**src/rtl/alu_seq_unit_if.sv**
```systemverilog
// rtl/alu_seq_unit_if.sv - request/response bundle between an ALU issuer and alu_seq_unit
interface alu_seq_unit_if #(
  parameter int WIDTH = 32
);
  logic             start;
  logic [WIDTH-1:0] In1;
  logic [WIDTH-1:0] In2;
  logic [3:0]       ALUCtr;
  logic             busy;
  logic             done;
  logic [WIDTH-1:0] Res;
  logic [WIDTH-1:0] ResHi;
  logic             Zero;

  // Issuer side: drives the request, observes status and results
  modport master (
    output start, In1, In2, ALUCtr,
    input  busy, done, Res, ResHi, Zero
  );

  // ALU side: consumes the request, returns status and results
  modport slave (
    input  start, In1, In2, ALUCtr,
    output busy, done, Res, ResHi, Zero
  );
endinterface

```
**src/rtl/alu_seq_unit.sv**
```systemverilog
// rtl/alu_seq_unit.sv - clocked ALU with start/done handshake, iterative MULTU/DIVU
module alu_seq_unit #(
  parameter int WIDTH = 32
) (
  input  logic          clk,
  input  logic          reset,
  alu_seq_unit_if.slave bus
);
  localparam int CW = $clog2(WIDTH + 1);
  localparam logic [CW-1:0] CNT_LAST = CW'(WIDTH - 1);
  localparam logic [CW-1:0] CNT_ONE  = CW'(1);

  localparam logic [3:0] OP_AND  = 4'b0000;
  localparam logic [3:0] OP_OR   = 4'b0001;
  localparam logic [3:0] OP_ADD  = 4'b0010;
  localparam logic [3:0] OP_SUB  = 4'b0110;
  localparam logic [3:0] OP_SLT  = 4'b0111;
  localparam logic [3:0] OP_MULT = 4'b1000;
  localparam logic [3:0] OP_DIV  = 4'b1001;

  typedef enum logic [1:0] {IDLE, ITER, DONE} state_t;

  state_t           state, state_n;
  logic             accept;
  logic             iterative;
  logic [CW-1:0]    cnt;
  logic             is_div;
  logic [WIDTH-1:0] hi, lo, divisor;
  logic [WIDTH-1:0] res_q, res_hi_q;
  logic             zero_q;

  logic [WIDTH-1:0] quick_res, quick_hi;
  logic [WIDTH-1:0] step_hi, step_lo;

  // MULTU and DIVU with a nonzero divisor take the iterative path; divide-by-zero resolves at once
  assign iterative = (bus.ALUCtr == OP_MULT) ||
                     ((bus.ALUCtr == OP_DIV) && (bus.In2 != '0));

  // Single-cycle result straight from the request operands
  always_comb begin
    quick_res = '0;
    quick_hi  = '0;
    case (bus.ALUCtr)
      OP_AND: quick_res = bus.In1 & bus.In2;
      OP_OR:  quick_res = bus.In1 | bus.In2;
      OP_ADD: quick_res = bus.In1 + bus.In2;
      OP_SUB: quick_res = bus.In1 - bus.In2;
      OP_SLT: quick_res = {{(WIDTH-1){1'b0}}, ($signed(bus.In1) < $signed(bus.In2))};
      OP_DIV: begin
        quick_res = '1;
        quick_hi  = bus.In1;
      end
      default: begin
        quick_res = '0;
        quick_hi  = '0;
      end
    endcase
  end

  // One iteration step: hi/lo hold product halves (MULTU) or remainder/shifting dividend (DIVU)
  always_comb begin
    logic [WIDTH:0]   sum;
    logic [WIDTH:0]   trial;
    logic             fits;
    logic [WIDTH-1:0] diff;
    sum   = {1'b0, hi} + (lo[0] ? {1'b0, divisor} : '0);
    trial = {hi, lo[WIDTH-1]};
    fits  = trial >= {1'b0, divisor};
    diff  = trial[WIDTH-1:0] - divisor;
    if (is_div) begin
      step_hi = fits ? diff : trial[WIDTH-1:0];
      step_lo = {lo[WIDTH-2:0], fits};
    end else begin
      step_hi = sum[WIDTH:1];
      step_lo = {sum[0], lo[WIDTH-1:1]};
    end
  end

  // FSM state register
  always_ff @(posedge clk or posedge reset) begin
    if (reset) state <= IDLE;
    else       state <= state_n;
  end

  // FSM next state; start is only looked at in IDLE
  always_comb begin
    state_n = state;
    accept  = 1'b0;
    case (state)
      IDLE: if (bus.start) begin
        accept  = 1'b1;
        state_n = iterative ? ITER : DONE;
      end
      ITER: if (cnt == CNT_LAST) state_n = DONE;
      DONE: state_n = IDLE;
      default: state_n = IDLE;
    endcase
  end

  // Datapath: latch operands on accept, iterate in ITER, publish results only at completion
  always_ff @(posedge clk or posedge reset) begin
    if (reset) begin
      cnt      <= '0;
      is_div   <= 1'b0;
      hi       <= '0;
      lo       <= '0;
      divisor  <= '0;
      res_q    <= '0;
      res_hi_q <= '0;
      zero_q   <= 1'b1;
    end else begin
      if (accept) begin
        if (iterative) begin
          cnt     <= '0;
          is_div  <= (bus.ALUCtr == OP_DIV);
          hi      <= '0;
          lo      <= bus.In1;
          divisor <= bus.In2;
        end else begin
          res_q    <= quick_res;
          res_hi_q <= quick_hi;
          zero_q   <= (quick_res == '0);
        end
      end
      if (state == ITER) begin
        hi  <= step_hi;
        lo  <= step_lo;
        cnt <= cnt + CNT_ONE;
        if (cnt == CNT_LAST) begin
          res_q    <= step_lo;
          res_hi_q <= step_hi;
          zero_q   <= (step_lo == '0);
        end
      end
    end
  end

  assign bus.busy  = (state != IDLE);
  assign bus.done  = (state == DONE);
  assign bus.Res   = res_q;
  assign bus.ResHi = res_hi_q;
  assign bus.Zero  = zero_q;
endmodule
```
**src/flat_wrapper.sv**
```systemverilog
// flat-port wrapper written by rule: the top's interface ports become plain ports
module alu_seq_unit_flat 
#(
  parameter int WIDTH = 32
)
  (clk, reset, bus_start, bus_In1, bus_In2, bus_ALUCtr, bus_busy, bus_done, bus_Res, bus_ResHi, bus_Zero);
  alu_seq_unit_if #(.WIDTH(WIDTH)) bus_i ();
  input  logic clk;
  input  logic reset;
  input wire logic [$bits(bus_i.start)-1:0] bus_start;
  input wire logic [$bits(bus_i.In1)-1:0] bus_In1;
  input wire logic [$bits(bus_i.In2)-1:0] bus_In2;
  input wire logic [$bits(bus_i.ALUCtr)-1:0] bus_ALUCtr;
  output wire logic [$bits(bus_i.busy)-1:0] bus_busy;
  output wire logic [$bits(bus_i.done)-1:0] bus_done;
  output wire logic [$bits(bus_i.Res)-1:0] bus_Res;
  output wire logic [$bits(bus_i.ResHi)-1:0] bus_ResHi;
  output wire logic [$bits(bus_i.Zero)-1:0] bus_Zero;
  assign bus_i.start = bus_start;
  assign bus_i.In1 = bus_In1;
  assign bus_i.In2 = bus_In2;
  assign bus_i.ALUCtr = bus_ALUCtr;
  assign bus_busy = bus_i.busy;
  assign bus_done = bus_i.done;
  assign bus_Res = bus_i.Res;
  assign bus_ResHi = bus_i.ResHi;
  assign bus_Zero = bus_i.Zero;
  alu_seq_unit #(.WIDTH(WIDTH)) u_core (.clk(clk), .reset(reset), .bus(bus_i));
endmodule
```
**config.mk**
```make
export PLATFORM = asap7
export DESIGN_NAME = alu_seq_unit_flat
export DESIGN_NICKNAME = d
export VERILOG_FILES = /design/src/rtl/alu_seq_unit_if.sv /design/src/rtl/alu_seq_unit.sv /design/src/flat_wrapper.sv
export SDC_FILE = /design/constraint.sdc
export NUM_CORES = 1
export LEC_CHECK = 0
export ABC_CLOCK_PERIOD_IN_PS = 610
export BUFFER_PORTS_ARGS = -buffer_cell BUFx2_ASAP7_75t_R
export CORE_MARGIN = 2.5
export CORE_UTILIZATION = 57
export CORNER = TC
export DETAILED_ROUTE_END_ITERATION = 10
export PLACE_DENSITY = 0.8
export SETUP_SLACK_MARGIN = 50.0
export SYNTH_ARGS = -nofsm -noshare
export SYNTH_HDL_FRONTEND = slang
export SYNTH_SLANG_ARGS = --single-unit
```
**constraint.sdc**
```tcl
# times in ps, capacitances in fF
create_clock -name clk -period 610 [get_ports clk]
set_input_delay 30.5 -clock clk [delete_from_list [all_inputs] [get_ports clk]]
set_output_delay 30.5 -clock clk [all_outputs]
set_load 0.5 [all_outputs]
```
==> impl_metrics.env, run 1 <==
export IMPL_status="completed"
export IMPL_synth_top_cell_area_share_pct=22.46
export IMPL_netlist_instances=2364
export IMPL_critPathCaptureType="flop"
export IMPL_worst_pin_slew_ps=253.4
export IMPL_grt_pass1_vias=21680
export IMPL_layout_cells_non_filler=2876
export IMPL_place_inst=2783
export IMPL_initial_utilization_pct=57.97
export IMPL_dieArea_um2=752.7
export IMPL_worst_slack_ps=51.31
export IMPL_drc=0
export IMPL_wirelength_um=8145
export IMPL_yosys_top_cells_area="DFFASRHQNx1 (22%), XNOR2x2 (8.7%), AO21x1 (7.7%)"
export IMPL_routed_via_count=24770
export IMPL_synthArstFlopShare_pct=100.0
export IMPL_grt_pass1_wl_um=12010
export IMPL_firstDrtPassIters=4
export IMPL_hold_violations=0
export IMPL_period_needed_ps=558.7
export IMPL_gp_congestion=0.6365
export IMPL_htree_levels=4
export IMPL_die_h_um=27.44
export IMPL_area_growth_pct=12.12
export IMPL_worstPathArrival_ps=615
export IMPL_startpoint="bus_In2[22]"
export IMPL_ant_nets=0
export IMPL_grt_use_total_pct=12.33
export IMPL_synthesis_area_um2=286.9
export IMPL_synth_common_cells="AO21x1 (254), INVx1 (236), AND2x2 (199)"
export IMPL_synth_flop_cell="DFFASRHQNx1"
export IMPL_cap_violations=0
export IMPL_fin_tns_setup_ps=0
export IMPL_internal_power_mw=1.744
export IMPL_p_leak_nw=254.7
export IMPL_n_fill_cell=2487
export IMPL_yosys_area_top_type="DFFASRHQNx1"
export IMPL_seq_area_frac_synth_pct=22.46
export IMPL_root_buffer="BUFx8"
export IMPL_crit_fanout=3
export IMPL_nNetsFinal=2775
export IMPL_fin_crit_sh_pct=91.59
export IMPL_slew_viol_final=0
export IMPL_p_clk_share_pct=12.7
export IMPL_drt_initial_drc_count=740
export IMPL_overflow=0
export IMPL_rows=82
export IMPL_p_sw_share_pct=42.62
export IMPL_path_class="in -> reg"
export IMPL_clk_pin_slew_ps=14
export IMPL_max_freq_mhz=1790
export IMPL_yosys_warnings=1
export IMPL_syn_avg_cell_area_um2=0.1214
export IMPL_grt_setup_unrepaired="true"
export IMPL_multi_input_area_um2=197.6
export IMPL_p_per_area_mw_per_mm2=9448
export IMPL_required_ps=666
export IMPL_combPwrFrac_pct=68.7
export IMPL_netSwitchingPower_mw=1.295
export IMPL_regArea_um2=64.44
export IMPL_grt_start_max_net_pins=116
export IMPL_io_pins=138
export IMPL_viasPerCell=8.613
export IMPL_yosys_register_bits=170
export IMPL_routedWlPerCell_um=2.832
export IMPL_reg2reg_from="u_core.divisor[3]$_DFFE_PP0P_"
export IMPL_cts_tree="done"
export IMPL_port_buffers=137
export IMPL_power_frac_seq_pct=18.6
export IMPL_cts_sinks=170
export IMPL_clock_latency_ps=82
export IMPL_cts_buffers_inserted=17
export IMPL_synth_distinct_cells=42
export IMPL_fp_dieW_um=27.44
export IMPL_start_kind="input pin"
export IMPL_drive_above_1_share_pct=46.09
export IMPL_cts_path_max_buffers=2
export IMPL_core_area_um2=495.0
export IMPL_place_hpwl_um=6354
export IMPL_synthMostInstantiatedCell="AO21x1"
export IMPL_diodes=0
export IMPL_maxSlewHeadroom_pct=20.81
export IMPL_max_vdd_ir_drop_uv=3920
export IMPL_pre_cts_slack_ps=-29.23
export IMPL_finClkSkew_ps=7.860
export IMPL_finalSetupViolations=0
export IMPL_min_delay_path_class="in -> async"
## layout make-up
type / instances / area share (%)
multi-input combinational: 1760 / 61.41
inverter: 236 / 3.250
tie: 170 / 2.311
sequential: 170 / 20.03
clock inverter: 12 / 0.6481
timing repair buffer: 344 / 9.019
clock buffer: 20 / 1.840
tap: 164 / 1.487
## cell usage in the layout (no fill, tap or decap), types with 8 or more instances in the layout
cell	netlist	layout
AO22x1	25	24
AND3x1	98	98
XOR2x2	62	62
AOI21x1	59	59
OA22x2	16	16
OR3x1	39	39
OA21x2	160	160
AND2x2	199	199
AO222x2	52	52
OA211x2	87	87
AO32x1	23	23
MAJx2	63	63
AO21x1	254	251
BUFx3	1	170
OR5x1	10	10
AOI211x1	9	9
OAI21x1	32	32
NOR2x1	89	89
BUFx2	192	162
NAND2x1	117	116
DFFASRHQNx1	170	170
OR2x2	50	50
INVx1	236	230
BUFx6f	4	10
AND4x1	21	21
AO31x2	8	8
TIEHIx1	1	170
BUFx16f	0	16
OR4x1	27	27
XNOR2x2	156	156
AO221x1	58	58
## critical path, cell delays in order
cell and delay (ps):
BUFx2 15, BUFx3 19, XOR2x2 28, OR3x1 33
OR5x1 44, OR2x2 26, OA21x2 27, OAI21x1 17
INVx1 13, MAJx2 28, MAJx2 29, FAx1 30
INVx1 13, AND5x1 22, AO221x1 34, OR4x1 34
OR4x1 36, OR4x1 33, OR4x1 36, NOR2x1 12
AND4x1 31, AO31x2 23
## path summary, 6_finish.rpt
path | slack, ps | end | cells after the start
max in group asynchronous | 392 | u_core.bus.Res[2]$_DFF_PP0_ | 8
setup reg to reg | 60 | u_core.bus.ResHi[8]$_DFF_PP0_ | 13
setup / recovery | 51 | u_core.bus.Zero$_DFF_PP1_ | 22
hold / removal | 2 | u_core.divisor[31]$_DFFE_PP0P_ | 5
hold reg to reg | 65 | u_core.cnt[3]$_DFFE_PP0P_ | 1
min in group clk | 3 | u_core.divisor[3]$_DFFE_PP0P_ | 3
## cell families after synthesis
group | Yosys count | share of synthesized area (%)
and+or+nand+nor | 667 | 21.04
adders and majority gates | 68 | 3.237
DFF | 170 | 22.46
other | 1 | 0.01524
buffers and inverters | 433 | 8.710
xor gates and xnor gates | 218 | 12.19
AOI/OAI and AO/OA | 807 | 32.35
## what timing repair did
item / CTS / global route
pin swaps: 1 / 7
setup buffers: 0 / 28
hold endpoints to repair: 35 / 9
gates resized for setup: 0 / 18
hold buffers: 27 / 4
setup endpoints to repair: 1 / 36
## routing by layer
| layer | wire length (um) | track usage (%) | vias up |
|---|---|---|---|
| M1 | - | - | 8818 |
| M3 | 4113 | 26.31 | 2342 |
| M6 | 24 | 0.2157 | 0 |
| M5 | 289 | 2.946 | 10 |
| M7 | 0 | 0 | - |
| M2 | 2348 | 26.98 | 13370 |
| M4 | 1369 | 3.253 | 231 |
## flip-flops by register name, indices dropped and copies added, names as in the netlist
signal            count
u_core.bus.Res       32
u_core.bus.ResHi     32
u_core.bus.Zero       1
u_core.cnt            6
u_core.divisor       32
u_core.hi            32
u_core.is_div         1
u_core.lo            32
u_core.state          2
## power groups by stage
stage / registers [mW] / logic (mW) / clock network, mW
CTS: 0.567 / 2.03 / 0.385
global route: 0.572 / 2.15 / 0.396
detailed placement: 0.572 / 2.02 / 0
finish: 0.565 / 2.09 / 0.386
global placement: 0.570 / 2.00 / 0
floorplan: 0.496 / 1.87 / 0
## stage by stage
step	util [%]	hold slack [ps]	power (mW)	instance area [um^2]
floorplan	-	41.17	2.367	295.3
global placement	62.17	61.72	2.565	307.7
detailed placement	62.17	64.11	2.590	307.7
CTS	64.18	0.3278	2.982	317.7
global route	64.99	0.1673	3.120	321.7
finish	64.99	1.620	3.039	321.7
No activity file was read; power rests on OpenSTA's default activity.
==> inputs of run 2 (changes only) <==
Settings changed: RECOVER_POWER from default to 50.
==> run 2 against run 1 <==
Effect of this change: worst setup slack lost 1.7 ps; critical path depth unchanged; sequential power hardly changed; maximum frequency is 0.31% lower; global-route usage is the same; power about the same; clock-buffer cell count unchanged; design area down 0.27%; largest cell class unchanged.
==> impl_metrics.env, run 2 (synthesized netlist as in run 1, its figures left out) <==
export IMPL_status="completed"
export IMPL_cp_slowest_cell="OR5x1"
export IMPL_cts_path_max_buffers=2
export IMPL_wirelength_um=8157
export IMPL_crit_chain="BUFx2 > BUFx3 > XOR2x2 > OR3x1 > OR5x1 > OR2x2 > OA21x2 > OAI21x1 > INVx1 > MAJx2 > MAJx2 > FAx1 > INVx1 > AND5x1 > AO221x1 > OR4x1 > OR4x1 > OR4x1 > OR4x1 > NOR2x1 > AND4x1 > AO31x2"
export IMPL_worstPathArrival_ps=617
export IMPL_place_hpwl_um=6354
export IMPL_viasPerCell=8.589
export IMPL_grt_use_total_pct=12.33
export IMPL_p_total_mw=3.037
export IMPL_regArea_um2=64.44
export IMPL_initial_utilization_pct=57.97
export IMPL_cts_sinks=170
export IMPL_grt_start_max_net_pins=116
export IMPL_fin_tns_setup_ps=0
export IMPL_final_common_cell="AO21x1"
export IMPL_drt_initial_drc_count=849
export IMPL_wl_m2_um=2364
export IMPL_clock_latency_ps=82
export IMPL_htree_levels=4
export IMPL_diodes=0
export IMPL_critPathCaptureType="flop"
export IMPL_clk_pin_slew_ps=14
export IMPL_dr_wl_m4_um=1359
export IMPL_ant_nets=0
export IMPL_root_buffer="BUFx8"
export IMPL_crit_fanout=3
export IMPL_hold_ws_ps=0.5299
export IMPL_required_ps=667
export IMPL_n_fill_cell=2492
export IMPL_layout_common_cells="AO21x1 (251), INVx1 (231), AND2x2 (199)"
export IMPL_place_area_um2=307.7
export IMPL_rr_endpoint="u_core.bus.ResHi[8]$_DFF_PP0_"
export IMPL_p_leak_nw=253.1
export IMPL_period_needed_ps=560.4
export IMPL_max_freq_mhz=1784
export IMPL_core_area_um2=495.0
export IMPL_max_vdd_ir_drop_uv=3909
export IMPL_grt_pass1_wl_um=12010
export IMPL_drc=0
export IMPL_io_pins=138
export IMPL_drive_above_1_share_pct=46.05
export IMPL_maxSlewHeadroom_pct=6.986
export IMPL_path_class="in -> reg"
export IMPL_reg2reg_from="u_core.hi[3]$_DFFE_PP0P_"
export IMPL_finalSetupViolations=0
export IMPL_die_h_um=27.44
export IMPL_area_growth_pct=11.82
export IMPL_routed_via_count=24700
export IMPL_routedWlPerCell_um=2.836
export IMPL_crit_top_cell="OR4x1"
export IMPL_cts_tree="done"
export IMPL_multi_input_area_um2=197.6
export IMPL_m3WireLength_um=4124
export IMPL_worst_pin_slew_ps=297.6
export IMPL_r2r_setup_slack_ps=60
export IMPL_port_buffers=137
export IMPL_cp_slowest_stage_delay_ps=44
export IMPL_cap_violations=0
export IMPL_rows=82
export IMPL_start_kind="input pin"
export IMPL_finClkSkew_ps=8.139
export IMPL_p_per_area_mw_per_mm2=9467
export IMPL_overflow=0
export IMPL_dieArea_um2=752.7
export IMPL_cts_buffers_inserted=17
export IMPL_hold_violations=0
export IMPL_fin_area_um2=320.8
export IMPL_firstDrtPassIters=4
export IMPL_fp_dieW_um=27.44
export IMPL_gp_congestion=0.6365
export IMPL_slew_viol_final=0
export IMPL_grt_pass1_vias=21680
export IMPL_r2r_cells=13
export IMPL_min_delay_path_class="in -> async"
export IMPL_fin_crit_sh_pct=91.87
export IMPL_nNetsFinal=2775
export IMPL_grt_setup_unrepaired="true"
## run 2: cell count changes in the layout (fill, tap and decap cells not counted)
cell,change
BUFx2,+3
BUFx24,-2
BUFx6f,-1
INVx1,+1
INVx5,-1
## run 2: critical path: cells and delay by family
| family | cells | cell delay [ps] |
|---|---|---|
| AND/OR/NAND/NOR | 10 | 307 |
| AO/OA/AOI/OAI | 4 | 100 |
| adder cells (fa/ha/maj) | 3 | 88 |
| buffers and inverters | 4 | 61 |
| XOR/XNOR | 1 | 28 |
## run 2: worst max-delay path by stage
stage	startpoint	to	slack [ps]	cells past startpoint
finish	bus_In2[22]	u_core.bus.Zero$_DFF_PP1_	50	22
detailed placement	bus_In2[23]	u_core.bus.Zero$_DFF_PP1_	-29	22
global route	bus_In1[1]	u_core.bus.Zero$_DFF_PP1_	46	23
global placement	bus_In2[24]	u_core.bus.Zero$_DFF_PP1_	-22	24
CTS	bus_In2[24]	u_core.bus.Zero$_DFF_PP1_	50	22
floorplan	bus_In1[24]	u_core.bus.Zero$_DFF_PP1_	-2	22
## run 2: cell type report
| cell class | count | share of cell area, % |
|---|---|---|
| Multi-Input combinational cell | 1760 | 61.58 |
| Inverter | 236 | 3.240 |
| Timing Repair Buffer | 344 | 8.793 |
| Tie cell | 170 | 2.318 |
| Clock inverter | 12 | 0.6499 |
| Tap cell | 164 | 1.491 |
| Clock buffer | 20 | 1.845 |
| Sequential cell | 170 | 20.09 |
## run 2: power breakdown
group / switching, mW / internal (mW)
sequential: 0.146 / 0.420
clock: 0.166 / 0.220
combinational: 0.983 / 1.10
## run 2: per-layer routing
| layer | track usage (%) | vias up | share of wire, % |
|---|---|---|---|
| M1 | - | 8817 | - |
| M2 | 26.98 | 13340 | 29 |
| M3 | 26.31 | 2302 | 51 |
| M4 | 3.253 | 226 | 17 |
| M5 | 2.946 | 14 | 3.5 |
| M6 | 0.2157 | 2 | 0.27 |
| M7 | 0 | - | 0 |
## run 2: timing repair
item                       4_1_cts  5_1_grt
hold buffers                    27        4
hold endpoints to repair        35        9
setup buffers                    0       28
resized for setup                0       18
setup endpoints to repair        1       36
pin swaps                        1        7
gates cloned                     0        0
## run 2: through the flow
step | utilization (%) | setup WS (ps) | std cells
floorplan | - | -2.050 | 2533
global placement | 62.17 | -21.98 | 2783
detailed placement | 62.17 | -29.23 | 2783
CTS | 64.18 | 50.38 | 2842
global route | 64.82 | 46.35 | 2876
finish | 64.82 | 49.56 | 2876
==> inputs of run 3 (changes only) <==
Settings changed: CORE_UTILIZATION 57 to 45, PLACE_DENSITY 0.8 to 0.66.
==> run 3 against run 2 <==
Effect of this change: the flow now finishes with violations (max-capacitance violations, max-slew violations); sequential power is 0.9% higher; sequential share of layout area decreased by 0.067 points; register-to-register slack worse by 3 ps; design area rose by 0.34%; worst setup slack worse by 2.3 ps; clock-buffer cell count increased by 1; first-iteration DRC count shrank 15%; cell count grew 1.8%; die area grew 22%; critical path depth stayed put; power fell by 0.71%; global-route usage is 1.7 points lower; critical endpoint unchanged.
==> impl_metrics.env, run 3 (synthesized netlist as in run 1, its figures left out) <==
export IMPL_finalSetupViolations=0
export IMPL_start_kind="input pin"
export IMPL_ant_nets=0
export IMPL_root_buffer="BUFx8"
export IMPL_cp_slowest_cell="OR5x1"
export IMPL_period_needed_ps=562.7
export IMPL_min_delay_path_class="in -> reg"
export IMPL_timing_critical_path_buf_inv=3
export IMPL_routed_via_count=24520
export IMPL_port_buffers=137
export IMPL_io_pins=138
export IMPL_clk_pin_slew_ps=14
export IMPL_worst_pin_slew_ps=529.2
export IMPL_firstDrtPassIters=4
export IMPL_utilization_pct=51.50
export IMPL_grt_setup_unrepaired="true"
export IMPL_p_per_area_mw_per_mm2=9369
export IMPL_core_area_um2=625.1
export IMPL_overflow=0
export IMPL_worstPathArrival_ps=618
export IMPL_hold_ws_ps=3.100
export IMPL_fin_crit_sh_pct=92.24
export IMPL_die_h_um=30.25
export IMPL_cp_slowest_stage_delay_ps=43
export IMPL_crit_top_cell="OR4x1"
export IMPL_drt_initial_drc_count=719
export IMPL_cts_tree="done"
export IMPL_htree_levels=4
export IMPL_diodes=0
export IMPL_wirelength_um=8539
export IMPL_required_ps=665
export IMPL_cap_violations=1
export IMPL_layout_common_cells="AO21x1 (252), INVx1 (231), AND2x2 (199)"
export IMPL_cts_sinks=170
export IMPL_fp_dieW_um=30.25
export IMPL_routedWlPerCell_um=2.917
export IMPL_r2r_setup_slack_ps=57
export IMPL_cts_buffers_inserted=17
export IMPL_violations="max-capacitance violations, max-slew violations"
export IMPL_crit_chain="BUFx12f > XNOR2x2 > NAND2x2 > OR3x1 > OR5x1 > OR2x2 > OA21x2 > OAI21x1 > INVx1 > MAJx2 > MAJx2 > FAx1 > INVx1 > AND5x1 > AO221x1 > OR4x1 > OR4x1 > OR4x1 > OR4x1 > NOR2x1 > AND4x1 > AO31x2"
export IMPL_maxSlewHeadroom_pct=-65.37
export IMPL_path_class="in -> reg"
export IMPL_slew_viol_final=139
export IMPL_area_growth_pct=12.20
export IMPL_drive_above_1_share_pct=45.77
export IMPL_rows=92
export IMPL_grt_use_total_pct=10.64
export IMPL_clock_latency_ps=82
export IMPL_viasPerCell=8.376
export IMPL_drc=0
export IMPL_final_common_cell="AO21x1"
export IMPL_place_hpwl_um=6706
export IMPL_grt_pass1_wl_um=12450
export IMPL_cp_top_family="simple AND/OR/NAND/NOR gates"
export IMPL_wl_m2_um=2862
export IMPL_gp_congestion=0.6225
export IMPL_nNetsFinal=2759
export IMPL_n_fill_cell=3201
export IMPL_status="finished, violations left"
export IMPL_critPathCaptureType="flop"
export IMPL_cts_path_max_buffers=2
export IMPL_p_leak_nw=251.5
export IMPL_finClkSkew_ps=8.338
export IMPL_max_freq_mhz=1777
export IMPL_max_vdd_ir_drop_uv=3753
export IMPL_grt_start_max_net_pins=88
export IMPL_grt_pass1_vias=21340
export IMPL_crit_fanout=3
export IMPL_dr_wl_m4_um=1177
export IMPL_m3WireLength_um=4250
export IMPL_initial_utilization_pct=45.90
export IMPL_dieArea_um2=915.1
export IMPL_fin_tns_setup_ps=0
export IMPL_hold_violations=0
[run 3: changes by cell type in the layout (fill, tap and decap cells not counted), moves of 2 or more]
cell,previous run,this run
BUFx3,170,160
INVx3,0,2
INVx8,3,1
BUFx2,165,158
BUFx12f,0,2
[run 3: per-stage QoR]
step           std cells  worst slack (ps)  total power, mW  cell area, um^2
2_1_floorplan       2533            -2.050            2.367            295.3
3_3_place_gp        2858            -29.02            2.588            310.5
3_5_place_dp        2858            -36.30            2.602            310.5
4_1_cts             2921             44.15            2.993            321.4
5_1_grt             2927             37.99            3.104            321.9
6_report            2927             47.31            3.016            321.9
[run 3: routing by layer]
metal | vias up | global-route usage, % | share of wire [%]
M5 | 4 | 2.108 | 2.9
M1 | 8785 | - | -
M2 | 13610 | 24.06 | 34
M6 | 0 | 0 | 0.047
M7 | - | 0 | 0
M3 | 1938 | 22.43 | 50
M4 | 181 | 2.778 | 14
[run 3: area by class of cell]
| cell class | count | area [um^2] | share of cell area [%] |
|---|---|---|---|
| Tie cell | 170 | 7.436 | 2.310 |
| Clock buffer | 21 | 5.963 | 1.852 |
| Multi-Input combinational cell | 1760 | 197.6 | 61.39 |
| Tap cell | 231 | 6.736 | 2.092 |
| Clock inverter | 11 | 2.070 | 0.6431 |
| Sequential cell | 170 | 64.44 | 20.02 |
| Timing Repair Buffer | 328 | 27.25 | 8.465 |
| Inverter | 236 | 10.40 | 3.229 |
[run 3: worst paths after layout]
path	start	cells after the start	end
setup / recovery	bus_In2[24]	22	u_core.bus.Zero$_DFF_PP1_
hold / removal	bus_In2[22]	3	u_core.divisor[22]$_DFFE_PP0P_
setup reg to reg	u_core.hi[10]$_DFFE_PP0P_	13	u_core.bus.Zero$_DFF_PP1_
hold reg to reg	u_core.cnt[3]$_DFFE_PP0P_	1	u_core.cnt[3]$_DFFE_PP0P_
max in group asynchronous	reset	6	u_core.hi[7]$_DFFE_PP0P_
min in group asynchronous	reset	5	u_core.hi[29]$_DFFE_PP0P_
[run 3: tightest hold or removal path, delay by kind of cell]
kind	cells	cell delay [ps]
AOI/OAI and AO/OA	1	24
buffers and inverters	2	42
[run 3: what timing repair did]
| action | 4_1_cts | 5_1_grt |
|---|---|---|
| endpoints found under the setup margin | 4 | 19 |
| setup buffers | 10 | 5 |
| hold endpoints to repair | 70 | 2 |
| hold buffers | 21 | 1 |
| gates resized for setup | 14 | 5 |
| pin swaps | 19 | 11 |
[run 3: power breakdown]
| group | internal [mW] | switching, mW |
|---|---|---|
| Clock | 0.218 | 0.159 |
| Combinational | 1.09 | 0.975 |
| Sequential | 0.420 | 0.151 |
